`config.mk`:
```
export PLATFORM = ihp-sg13g2
export DESIGN_NAME = mem_arbiter_flat
export DESIGN_NICKNAME = d
export VERILOG_FILES = /design/src/rtl/mem_arb_pkg.sv /design/src/rtl/mem_arbiter_if.sv /design/src/rtl/mem_arbiter_rr_arbiter2.sv /design/src/rtl/mem_arbiter.sv /design/src/flat_wrapper.sv
export SDC_FILE = /design/constraint.sdc
export NUM_CORES = 1
export LEC_CHECK = 0
export BUFFER_PORTS_ARGS = -buffer_cell sg13g2_buf_4
export CORE_ASPECT_RATIO = 1.2
export CORE_MARGIN = 25
export CORE_UTILIZATION = 45
export DETAILED_ROUTE_END_ITERATION = 10
export GPL_TIMING_DRIVEN = 1
export PLACE_DENSITY = 0.81
export SLEW_MARGIN = 20
export SYNTH_ARGS = -nofsm -noshare
export SYNTH_HDL_FRONTEND = slang
export SYNTH_SLANG_ARGS = --single-unit
```
`constraint.sdc`:
```
create_clock -name Clk -period 2.3 [get_ports Clk]
set_clock_uncertainty 0.15 [all_clocks]
set_input_delay 0.345 -clock Clk [delete_from_list [all_inputs] [get_ports Clk]]
set_output_delay 0.345 -clock Clk [all_outputs]
set_load 0.03 [all_outputs]
```
`src/rtl/mem_arb_pkg.sv`:
```
// Shared constants for the two-port memory arbiter: FSM encoding, owner ids, defaults.
package mem_arb_pkg;

    localparam int unsigned DEF_BLOCK_SIZE = 4;
    localparam int unsigned DEF_TIMEOUT    = 64;
    localparam int unsigned DEF_CNT_W      = 8;

    // One-hot FSM encoding.
    typedef enum logic [3:0] {
        ST_IDLE  = 4'b0001,
        ST_ISSUE = 4'b0010,
        ST_WAIT  = 4'b0100,
        ST_RESP  = 4'b1000
    } state_e;

    localparam logic OWN_I = 1'b0;
    localparam logic OWN_D = 1'b1;

endpackage

```
`src/rtl/mem_arbiter_if.sv`:
```
// Bundle of the cache-side, memory-side and status signals around the arbiter.
interface mem_arbiter_if #(
    parameter int unsigned BLOCK_SIZE = 4
);
    localparam int unsigned DW = 32 * BLOCK_SIZE;

    // I-cache side
    logic          I_Req;
    logic [31:0]   I_Address;
    logic [DW-1:0] I_Read_data;
    logic          I_Ready;
    // D-cache side
    logic          D_Req;
    logic          D_Write;
    logic [31:0]   D_Address;
    logic [DW-1:0] D_Write_data;
    logic [DW-1:0] D_Read_data;
    logic          D_Ready;
    // data_memory side
    logic [31:0]   Mem_Address;
    logic          Mem_ReadMiss;
    logic          Mem_WriteThrough;
    logic [DW-1:0] Mem_Write_data;
    logic [DW-1:0] Mem_Read_data;
    logic          Mem_ReadReady;
    logic          Mem_WriteReady;
    // status
    logic          Busy;
    logic          Owner;
    logic          Timeout_err;

    // Arbiter view.
    modport slave (
        input  I_Req, I_Address, D_Req, D_Write, D_Address, D_Write_data,
        input  Mem_Read_data, Mem_ReadReady, Mem_WriteReady,
        output I_Read_data, I_Ready, D_Read_data, D_Ready,
        output Mem_Address, Mem_ReadMiss, Mem_WriteThrough, Mem_Write_data,
        output Busy, Owner, Timeout_err
    );

    // Environment view: caches and memory.
    modport master (
        output I_Req, I_Address, D_Req, D_Write, D_Address, D_Write_data,
        output Mem_Read_data, Mem_ReadReady, Mem_WriteReady,
        input  I_Read_data, I_Ready, D_Read_data, D_Ready,
        input  Mem_Address, Mem_ReadMiss, Mem_WriteThrough, Mem_Write_data,
        input  Busy, Owner, Timeout_err
    );

endinterface

```
`src/rtl/mem_arbiter_rr_arbiter2.sv`:
```
// Combinational 2-way round-robin pick; bit 0 = I requester, bit 1 = D requester.
module rr_arbiter2
    import mem_arb_pkg::*;
(
    input  logic [1:0] req_i,
    input  logic       last_i,
    input  logic       mask_vld_i,
    input  logic       mask_i,
    output logic       gnt_vld_o,
    output logic       gnt_o
);

    logic [1:0] mask_vec;
    logic [1:0] elig;

    // On a tie, the requester not served last wins; otherwise the lone eligible one.
    always_comb begin
        mask_vec = 2'b00;
        if (mask_vld_i) begin
            mask_vec[mask_i] = 1'b1;
        end
        elig      = req_i & ~mask_vec;
        gnt_vld_o = |elig;
        gnt_o     = OWN_I;
        if (&elig) begin
            gnt_o = ~last_i;
        end else if (elig[OWN_D]) begin
            gnt_o = OWN_D;
        end
    end

endmodule

```
`src/rtl/mem_arbiter.sv`:
```
// Two-port arbiter/sequencer in front of the edge-triggered data_memory, with watchdog.
module mem_arbiter
    import mem_arb_pkg::*;
#(
    parameter int unsigned BLOCK_SIZE = DEF_BLOCK_SIZE,
    parameter int unsigned TIMEOUT    = DEF_TIMEOUT,
    parameter int unsigned CNT_W      = DEF_CNT_W
) (
    input logic          Clk,
    input logic          Rst,
    mem_arbiter_if.slave bus
);

    localparam int unsigned DW = 32 * BLOCK_SIZE;

    state_e            state_q;
    logic              owner_q;
    logic              last_q;
    logic              mask_vld_q;
    logic              mask_q;
    logic              is_write_q;
    logic [31:0]       addr_q;
    logic [DW-1:0]     wdata_q;
    logic              rd_miss_q;
    logic              wr_thr_q;
    logic [DW-1:0]     i_data_q;
    logic [DW-1:0]     d_data_q;
    logic              i_ready_q;
    logic              d_ready_q;
    logic              tmo_q;
    logic              busy_q;
    logic [CNT_W-1:0]  cnt_q;

    logic gnt_vld;
    logic gnt_owner;
    logic done;

    rr_arbiter2 u_rr (
        .req_i      ({bus.D_Req, bus.I_Req}),
        .last_i     (last_q),
        .mask_vld_i (mask_vld_q),
        .mask_i     (mask_q),
        .gnt_vld_o  (gnt_vld),
        .gnt_o      (gnt_owner)
    );

    // Only the ready matching the operation counts; the other may be stale.
    assign done = is_write_q ? bus.Mem_WriteReady : bus.Mem_ReadReady;

    // Sequencer FSM with registered outputs, watchdog and datapath latches.
    always_ff @(posedge Clk) begin
        if (Rst) begin
            state_q    <= ST_IDLE;
            owner_q    <= OWN_I;
            last_q     <= OWN_I;
            mask_vld_q <= 1'b0;
            mask_q     <= OWN_I;
            is_write_q <= 1'b0;
            addr_q     <= '0;
            wdata_q    <= '0;
            rd_miss_q  <= 1'b0;
            wr_thr_q   <= 1'b0;
            i_data_q   <= '0;
            d_data_q   <= '0;
            i_ready_q  <= 1'b0;
            d_ready_q  <= 1'b0;
            tmo_q      <= 1'b0;
            busy_q     <= 1'b0;
            cnt_q      <= '0;
        end else begin
            i_ready_q <= 1'b0;
            d_ready_q <= 1'b0;
            tmo_q     <= 1'b0;
            unique case (state_q)
                ST_IDLE: begin
                    mask_vld_q <= 1'b0;
                    if (gnt_vld) begin
                        owner_q <= gnt_owner;
                        // Strobe registered here so it is high during ISSUE (the 0->1 edge).
                        if (gnt_owner == OWN_D) begin
                            addr_q     <= bus.D_Address;
                            is_write_q <= bus.D_Write;
                            wdata_q    <= bus.D_Write_data;
                            rd_miss_q  <= ~bus.D_Write;
                            wr_thr_q   <= bus.D_Write;
                        end else begin
                            addr_q     <= bus.I_Address;
                            is_write_q <= 1'b0;
                            rd_miss_q  <= 1'b1;
                            wr_thr_q   <= 1'b0;
                        end
                        busy_q  <= 1'b1;
                        state_q <= ST_ISSUE;
                    end
                end
                ST_ISSUE: begin
                    // Ready is not looked at here: it may still be left over from before.
                    cnt_q   <= '0;
                    state_q <= ST_WAIT;
                end
                ST_WAIT: begin
                    if (done) begin
                        rd_miss_q <= 1'b0;
                        wr_thr_q  <= 1'b0;
                        if (!is_write_q) begin
                            if (owner_q == OWN_D) begin
                                d_data_q <= bus.Mem_Read_data;
                            end else begin
                                i_data_q <= bus.Mem_Read_data;
                            end
                        end
                        i_ready_q <= (owner_q == OWN_I);
                        d_ready_q <= (owner_q == OWN_D);
                        state_q   <= ST_RESP;
                    end else if (cnt_q == CNT_W'(TIMEOUT - 1)) begin
                        rd_miss_q <= 1'b0;
                        wr_thr_q  <= 1'b0;
                        i_ready_q <= (owner_q == OWN_I);
                        d_ready_q <= (owner_q == OWN_D);
                        tmo_q     <= 1'b1;
                        state_q   <= ST_RESP;
                    end else begin
                        cnt_q <= cnt_q + CNT_W'(1);
                    end
                end
                ST_RESP: begin
                    // Mask the just-served owner for one IDLE cycle to cover its Req lag.
                    last_q     <= owner_q;
                    mask_q     <= owner_q;
                    mask_vld_q <= 1'b1;
                    busy_q     <= 1'b0;
                    state_q    <= ST_IDLE;
                end
                default: begin
                    state_q <= ST_IDLE;
                end
            endcase
        end
    end

    assign bus.Mem_Address      = addr_q;
    assign bus.Mem_ReadMiss     = rd_miss_q;
    assign bus.Mem_WriteThrough = wr_thr_q;
    assign bus.Mem_Write_data   = wdata_q;
    assign bus.I_Read_data      = i_data_q;
    assign bus.I_Ready          = i_ready_q;
    assign bus.D_Read_data      = d_data_q;
    assign bus.D_Ready          = d_ready_q;
    assign bus.Busy             = busy_q;
    assign bus.Owner            = owner_q;
    assign bus.Timeout_err      = tmo_q;

endmodule

```
`src/flat_wrapper.sv`:
```
// flat-port wrapper written by rule: the top's interface ports become plain ports
module mem_arbiter_flat import mem_arb_pkg::*;
#(
    parameter int unsigned BLOCK_SIZE = DEF_BLOCK_SIZE,
    parameter int unsigned TIMEOUT    = DEF_TIMEOUT,
    parameter int unsigned CNT_W      = DEF_CNT_W
)
  (Clk, Rst, bus_I_Req, bus_I_Address, bus_D_Req, bus_D_Write, bus_D_Address, bus_D_Write_data, bus_Mem_Read_data, bus_Mem_ReadReady, bus_Mem_WriteReady, bus_I_Read_data, bus_I_Ready, bus_D_Read_data, bus_D_Ready, bus_Mem_Address, bus_Mem_ReadMiss, bus_Mem_WriteThrough, bus_Mem_Write_data, bus_Busy, bus_Owner, bus_Timeout_err);
  mem_arbiter_if #(.BLOCK_SIZE(BLOCK_SIZE)) bus_i ();
  input logic Clk;
  input logic Rst;
  input wire logic [$bits(bus_i.I_Req)-1:0] bus_I_Req;
  input wire logic [$bits(bus_i.I_Address)-1:0] bus_I_Address;
  input wire logic [$bits(bus_i.D_Req)-1:0] bus_D_Req;
  input wire logic [$bits(bus_i.D_Write)-1:0] bus_D_Write;
  input wire logic [$bits(bus_i.D_Address)-1:0] bus_D_Address;
  input wire logic [$bits(bus_i.D_Write_data)-1:0] bus_D_Write_data;
  input wire logic [$bits(bus_i.Mem_Read_data)-1:0] bus_Mem_Read_data;
  input wire logic [$bits(bus_i.Mem_ReadReady)-1:0] bus_Mem_ReadReady;
  input wire logic [$bits(bus_i.Mem_WriteReady)-1:0] bus_Mem_WriteReady;
  output wire logic [$bits(bus_i.I_Read_data)-1:0] bus_I_Read_data;
  output wire logic [$bits(bus_i.I_Ready)-1:0] bus_I_Ready;
  output wire logic [$bits(bus_i.D_Read_data)-1:0] bus_D_Read_data;
  output wire logic [$bits(bus_i.D_Ready)-1:0] bus_D_Ready;
  output wire logic [$bits(bus_i.Mem_Address)-1:0] bus_Mem_Address;
  output wire logic [$bits(bus_i.Mem_ReadMiss)-1:0] bus_Mem_ReadMiss;
  output wire logic [$bits(bus_i.Mem_WriteThrough)-1:0] bus_Mem_WriteThrough;
  output wire logic [$bits(bus_i.Mem_Write_data)-1:0] bus_Mem_Write_data;
  output wire logic [$bits(bus_i.Busy)-1:0] bus_Busy;
  output wire logic [$bits(bus_i.Owner)-1:0] bus_Owner;
  output wire logic [$bits(bus_i.Timeout_err)-1:0] bus_Timeout_err;
  assign bus_i.I_Req = bus_I_Req;
  assign bus_i.I_Address = bus_I_Address;
  assign bus_i.D_Req = bus_D_Req;
  assign bus_i.D_Write = bus_D_Write;
  assign bus_i.D_Address = bus_D_Address;
  assign bus_i.D_Write_data = bus_D_Write_data;
  assign bus_i.Mem_Read_data = bus_Mem_Read_data;
  assign bus_i.Mem_ReadReady = bus_Mem_ReadReady;
  assign bus_i.Mem_WriteReady = bus_Mem_WriteReady;
  assign bus_I_Read_data = bus_i.I_Read_data;
  assign bus_I_Ready = bus_i.I_Ready;
  assign bus_D_Read_data = bus_i.D_Read_data;
  assign bus_D_Ready = bus_i.D_Ready;
  assign bus_Mem_Address = bus_i.Mem_Address;
  assign bus_Mem_ReadMiss = bus_i.Mem_ReadMiss;
  assign bus_Mem_WriteThrough = bus_i.Mem_WriteThrough;
  assign bus_Mem_Write_data = bus_i.Mem_Write_data;
  assign bus_Busy = bus_i.Busy;
  assign bus_Owner = bus_i.Owner;
  assign bus_Timeout_err = bus_i.Timeout_err;
  mem_arbiter #(.BLOCK_SIZE(BLOCK_SIZE), .TIMEOUT(TIMEOUT), .CNT_W(CNT_W)) u_core (.Clk(Clk), .Rst(Rst), .bus(bus_i));
endmodule
```
Word level (Yosys, flattened, before mapping)
Index checks and enable logic that the tools add are counted.
{"block": "classes", "addsub": 1, "reduce_logical": 16, "muxes": 30, "n_lt_le_gt_ge": 2, "bitwise": 7, "n_eq_ne": 9}
{"op": "32-bit 2-to-1 mux", "count": 1}
{"op": "1-bit 2-to-1 mux", "count": 16}
{"op": "8-bit 2-to-1 mux", "count": 2}
{"op": "8-bit one-hot mux with 2 select lines", "count": 1}
{"op": "4-bit 2-to-1 mux", "count": 3}
{"op": "4-bit one-hot mux with 3 select lines", "count": 1}
{"op": "3-bit AND reduction", "count": 3}
{"op": "8-bit by 1-bit adder with 8-bit output, second input constant", "count": 1}
{"op": "8-bit by 6-bit == test with 1-bit output, second input constant", "count": 1}
{"op": "1-bit one-hot mux with 2 select lines", "count": 4}
{"op": "2-bit AND reduction", "count": 4}
{"op": "4-bit AND reduction", "count": 2}
{"op": "2-bit nonzero test", "count": 3}
{"op": "1-bit NOT", "count": 5}
{"op": "4-bit by 1-bit == test with 1-bit output, second input constant", "count": 1}
{"op": "4-bit by 2-bit == test with 1-bit output, second input constant", "count": 1}
{"op": "4-bit by 3-bit == test with 1-bit output, second input constant", "count": 1}
{"op": "4-bit == test, second input constant", "count": 1}
{"op": "2-bit != test, second input constant", "count": 2}
{"op": "2-bit OR reduction", "count": 2}
{"op": "3-bit by 1-bit != test with 1-bit output, second input constant", "count": 1}
{"op": "3-bit OR reduction", "count": 1}
{"op": "2-bit AND", "count": 1}
{"op": "1-bit by 2-bit < comparator with 1-bit output, second input constant", "count": 1}
{"op": "other kinds (6)", "count": 6}
{"block": "word_totals", "out_inout_bits": 423, "reg_bits": 438, "inputBits": 327}

Longest topological paths before layout
{"block": "depth", "ltp_word": 12, "mapped_depth": 9, "mapped_depth_nobuf": 5}

By module
From an unflattened synthesis, not the netlist that was laid out.
{"block": "unflattened", "hier_cells": 1988, "area_unflattened_um2": 34636.6}
{"module": "mem_arbiter", "cells_each": 1982, "area_each_um2": 34578.6, "n_inst": 1}
{"module": "rr_arbiter2", "cells_each": 6, "area_each_um2": 58.1, "n_inst": 1}

Least setup slack after synthesis
OpenSTA, ideal clock, no wires.
{"block": "synth_path", "path_kind": "flip-flop to flip-flop", "from": "register u_core.cnt_q[0]", "to": "register u_core.cnt_q[2]", "slack_ps": 944, "t_arrival_ps": 1089, "period_less_slack_ps": 1356, "path_stages_with_launch": 10, "t_required_ps": 2033, "cell_sequence": "dfrbpq_1 buf_8 nand3_1 buf_4 or4_1 buf_4 a221oi_1 buf_4 a21o_1 a21o_1"}
{"block": "synth_via", "elab_chain_len": 4, "word_cells_on_any_way": 7, "cone_classes": "1 x add/sub; 2 x eq/ne; 3 x mux; 1 x reduce/logical"}
{"element": "from (decl)", "line": "mem_arbiter.sv:32", "rtl": "logic [CNT_W-1:0] cnt_q;"}
{"element": "from (signal assigned)", "line": "mem_arbiter.sv:123", "rtl": "cnt_q <= cnt_q + CNT_W'(1);"}
{"element": "8-bit by 1-bit adder with 8-bit output", "line": "mem_arbiter.sv:123"}
{"element": "8-bit 2-to-1 mux", "line": "mem_arbiter.sv:115", "rtl": "end else if (cnt_q == CNT_W'(TIMEOUT - 1)) begin"}
{"element": "8-bit 2-to-1 mux", "line": "mem_arbiter.sv:102", "rtl": "if (done) begin"}
{"element": "8-bit one-hot mux with 2 select lines", "line": "mem_arbiter.sv:74", "rtl": "unique case (state_q)"}
Parallel ways exist; a longest one is shown, timed or not. The select of a mux whose other input is x is not followed.
A chain may end at the register's enable or synchronous reset.

Worst setup path after layout
{"block": "layout_path", "from": "register u_core.state_q[2]", "to": "register u_core.addr_q[11] (netlist: u_core.bus.Mem_Address[11])"}
{"block": "layout_via", "elab_chain_len": 2}
{"element": "from (decl)", "line": "mem_arbiter.sv:16", "rtl": "state_e state_q;"}
{"element": "from (signal assigned)", "line": "mem_arbiter.sv:53", "rtl": "state_q <= ST_IDLE;"}
{"element": "from (signal assigned)", "line": "mem_arbiter.sv:93", "rtl": "state_q <= ST_ISSUE;"}
{"element": "from (signal assigned)", "line": "mem_arbiter.sv:99", "rtl": "state_q <= ST_WAIT;"}
{"element": "4-bit by 1-bit == test with 1-bit output", "line": "mem_arbiter.sv:74"}
{"element": "2-bit AND reduction (no source line)"}
{"element": "to (signal assigned)", "line": "mem_arbiter.sv:81", "rtl": "addr_q <= bus.D_Address;"}
{"element": "to (signal assigned)", "line": "mem_arbiter.sv:87", "rtl": "addr_q <= bus.I_Address;"}
{"element": "to (decl)", "line": "mem_arbiter.sv:22", "rtl": "logic [31:0] addr_q;"}
No other way between the ends.

==> results by group <==
Global routing
  • Vias in the first global route: 18695
  • Total track usage: 13.2%
  • Antenna violations before repair: 0
  • First-pass GRT wire length: around 160000 µm
  • Grt ovf: 0
  • Maximum number of pins on one net before global-route repair: 9

Critical path
  • Critical R2R Launch: u_core.state_q[2]$_SDFFE_PP0P_
  • Arrival time at the worst endpoint: 1890 ps
  • Critical Path Start Type: flop
  • Capture instance of the worst register-to-register path: u_core.bus.Mem_Address[11]$_SDFFE_PP0P_
  • Worst setup EP type: flop
  • Worst reg-to-reg path cell count: 7
  • WP data required: between 2000 and 2500 ps
  • Worst R2R Setup Slack: 410 ps
  • Crit Path Category: reg2reg
  • CP Max Fanout: 8

Layout
  • Commonest non-fill, non-tap cell in the layout: buf_4
  • Number of nets in the layout: 3653
  • Diodes inserted: 0
  • Util after Layout: 66.7%
  • Syn-to-layout area delta: 46.4%
  • Fraction of final layout cells sized beyond drive strength 1: 32.0%
  • Commonest non-fill, non-tap cells in the layout: 755 x buf_4, 671 x nand2_1, 438 x dfrbpq_1, 438 x tiehi, 359 x a21oi_1

Hold path
  • Worst min path class: in2reg
  • Launch point of the worst hold path: bus_D_Write_data[106]
  • Hold Path End: u_core.bus.Mem_Write_data[106]$_SDFFE_PP0P_
  • Hold Crit Depth: 3

Power
  • Clock network fraction of design power: 33.2%
  • Net switching power: 3480 µW
  • Net switching share of the total power: about 18%
  • Static Leak: 2.07 µW
  • Maximum VDD drop: 14600 µV
  • Power density over cell area: around 360 nW/µm²
  • Comb power frac: 10.1%
  • Cell-internal power: 15600 µW
  • Part of the total power dissipated in sequential elements: 56.7%

STA
  • Actual slew at the worst max-slew pin: 582 ps
  • Number of slew-limit violations in the final report: 0
  • Total Neg Setup Slack: 0 ps
  • RSZ-0062 raised after global routing: false
  • Total of endpoints with negative setup slack in the final report: 0
  • Max-fanout violation count: 0
  • Portion of the clock cycle consumed by the worst path in the final layout: between 80% and 90%
  • Achievable clock frequency: roughly 530 MHz
  • Final hold viol count: 0
  • Slew margin rel.: between 70% and 80%
  • Period minus WS final: 1890 ps

Detailed routing
  • Drt wl/cell: between 30 and 40 µm
  • Aggregate routed wire length: around 110000 µm
  • DR pass1 iterations: 5
  • Number of routed nets with antenna violations: 0
  • Via count: 17663
  • DRC viols: 0
  • DRT iter0 DRCs: 830
  • Via-to-Cell Ratio: 5.31

Floorplanning
  • Well-Tap Cells: 0
  • Die area: 111000 µm²
  • Horizontal die dimension: 308 µm
  • Core footprint: 78800 µm²
  • # IOs: 750
  • Effective utilization at floorplan: 45.6%
  • Die H: 359 µm
  • Total number of placement rows: 81

Placed design
  • Routability Congestion: 0.677
  • HPWL reported at the end of detailed placement: 99200 µm
  • Number of buffers inserted by port buffering: 749

Clock network
  • TritonCTS Buffers: 64
  • Post-CTS repair timing setup buffer count: 0
  • Max Buffers Root-to-Sink: 3
  • H-tree Lvls: 3
  • Clock network latency to the later pin of the worst-skew pair: 280 ps
  • TritonCTS clock tree: built
  • Number of clock sinks: 438
  • Clock-pin slew reported for the worst setup and hold paths after clock tree synthesis: 30 ps
  • Clock tree root buffer cell: buf_16
  • Number of gates resized after CTS: 0
  • Number of buffers inserted for hold repair after clock tree synthesis: 0

Synth
  • Post-synthesis cell area: 35900 µm²
  • Most frequently used flop master after synthesis: dfrbpq_1
  • Post-synthesis area per instance: 18.1 µm²
  • Share of the yosys chip area belonging to registers: 59.7%
  • Number of standard cells after synthesis: around 2000
  • Distinct cell type count after synthesis: 30
  • Yosys warns: 1
  • Flip-flop and latch count after synthesis: 438

Status
  • Run status: finished, final reports clean

Job
  • Max cap viols: 0
synthesized netlist by cell type (2+ instances only):
cell type | count | area share, %
dfrbpq_1 | 438 | 60
a21o_1 | 2 | 0.071
nor2_2 | 2 | 0.061
a21oi_2 | 100 | 4.0
a221oi_1 | 2 | 0.081
nor4_2 | 2 | 0.12
o21ai_1 | 49 | 1.2
buf_1 | 56 | 1.1
buf_2 | 48 | 1.2
inv_1 | 6 | 0.091
nand3b_1 | 4 | 0.14
nand2_1 | 671 | 14
a21oi_1 | 359 | 9.1
nor3_1 | 4 | 0.10
nand2_2 | 110 | 3.3
and2_1 | 7 | 0.18
buf_4 | 16 | 0.65
or2_1 | 3 | 0.076
nor2_1 | 13 | 0.26
mux2_1 | 2 | 0.10
nand2b_1 | 3 | 0.076
nor2b_1 | 35 | 0.88
buf_16 | 12 | 1.5
buf_8 | 28 | 1.8
nand3_1 | 9 | 0.23
and3_1 | 2 | 0.071
critical path, cell delays in order (launching register included):
cell and delay, ps:
dfrbpq_1 220, nor2_1 100, nand3b_1 270, nor2_1 440, buf_4 240, buf_1 170
o21ai_1 100, a21oi_1 80
power groups by stage:
stage,clock network (µW),registers [µW],logic [µW]
2_1_floorplan,0,11100,768
3_3_place_gp,0,10900,1850
3_5_place_dp,0,10900,1880
4_1_cts,6350,10800,1890
5_1_grt,6610,10800,2050
6_report,6340,10800,1920
per-layer routing:
metal | GRT usage (%) | routed length (µm) | vias to the layer above
Metal1 | - | - | 9104
Metal2 | 25.4 | 46000 | 8199
Metal3 | 27.0 | 67100 | 360
Metal4 | 0.0271 | 1860 | 0
Metal5 | 0 | 0 | -
through the flow:
stage | cells | setup slack [ps] | hold WS (ps) | total power (µW) | area (µm²)
global placement | 3260 | 454 | 131 | 12700 | 49600
finish | 3326 | 411 | 72.4 | 19100 | 52600
CTS | 3326 | 445 | 21.4 | 19100 | 52600
global route | 3326 | 278 | 11.7 | 19500 | 52600
floorplan | 2424 | 944 | 120 | 11900 | 39100
detailed placement | 3260 | 380 | 137 | 12800 | 49600
registers in the layout, summed over array words and instances (netlist names):
| name | cells |
|---|---|
| u_core.bus.Timeout_err | 1 |
| u_core.bus.Owner | 1 |
| u_core.mask_vld_q | 1 |
| u_core.last_q | 1 |
| u_core.is_write_q | 1 |
| u_core.bus.D_Read_data | 128 |
| u_core.bus.Mem_Write_data | 128 |
| u_core.bus.I_Read_data | 128 |
| u_core.bus.D_Ready | 1 |
| u_core.bus.Mem_Address | 32 |
| u_core.bus.I_Ready | 1 |
| u_core.state_q | 4 |
| u_core.bus.Mem_ReadMiss | 1 |
| u_core.bus.Busy | 1 |
| u_core.cnt_q | 8 |
| u_core.bus.Mem_WriteThrough | 1 |
logic make-up (layout without fill, tap and decap cells):
| family | count (synthesis) | after routing | synth area share, % |
|---|---|---|---|
| AND/OR/NAND/NOR | 867 | 867 | 19.2 |
| AO/OA/AOI/OAI | 512 | 512 | 14.5 |
| flip-flops | 438 | 438 | 59.7 |
| buffers and inverters | 167 | 1069 | 6.46 |
| multiplexers | 2 | 2 | 0.101 |
| other | 1 | 438 | 0.0202 |
how the worst max path moves through the flow:
stage,from,end,slack (ps),cells past startpoint
2_1_floorplan,u_core.cnt_q[0]$_SDFFE_PP0P_,u_core.cnt_q[2]$_SDFFE_PP0P_,940,9
3_3_place_gp,bus_I_Req,u_core.bus.Mem_Write_data[16]$_SDFFE_PP0P_,450,9
5_1_grt,u_core.state_q[2]$_SDFFE_PP0P_,u_core.bus.Mem_Address[4]$_SDFFE_PP0P_,280,7
4_1_cts,u_core.state_q[1]$_SDFFE_PP0P_,u_core.bus.Mem_Address[11]$_SDFFE_PP0P_,450,7
6_report,u_core.state_q[2]$_SDFFE_PP0P_,u_core.bus.Mem_Address[11]$_SDFFE_PP0P_,410,7
3_5_place_dp,bus_D_Req,u_core.bus.Mem_Address[11]$_SDFFE_PP0P_,380,8
area by class of cell:
class                           instances  area, µm²
Sequential cell                       438      21500
Clock inverter                          1       7.26
Fill cell                            3682      26200
Clock buffer                           65       2950
Tie cell                              438       3180
Inverter                                7       39.9
Timing Repair Buffer                  996      12800
Multi-Input combinational cell       1381      12100
(Power assumes the default switching activity.)
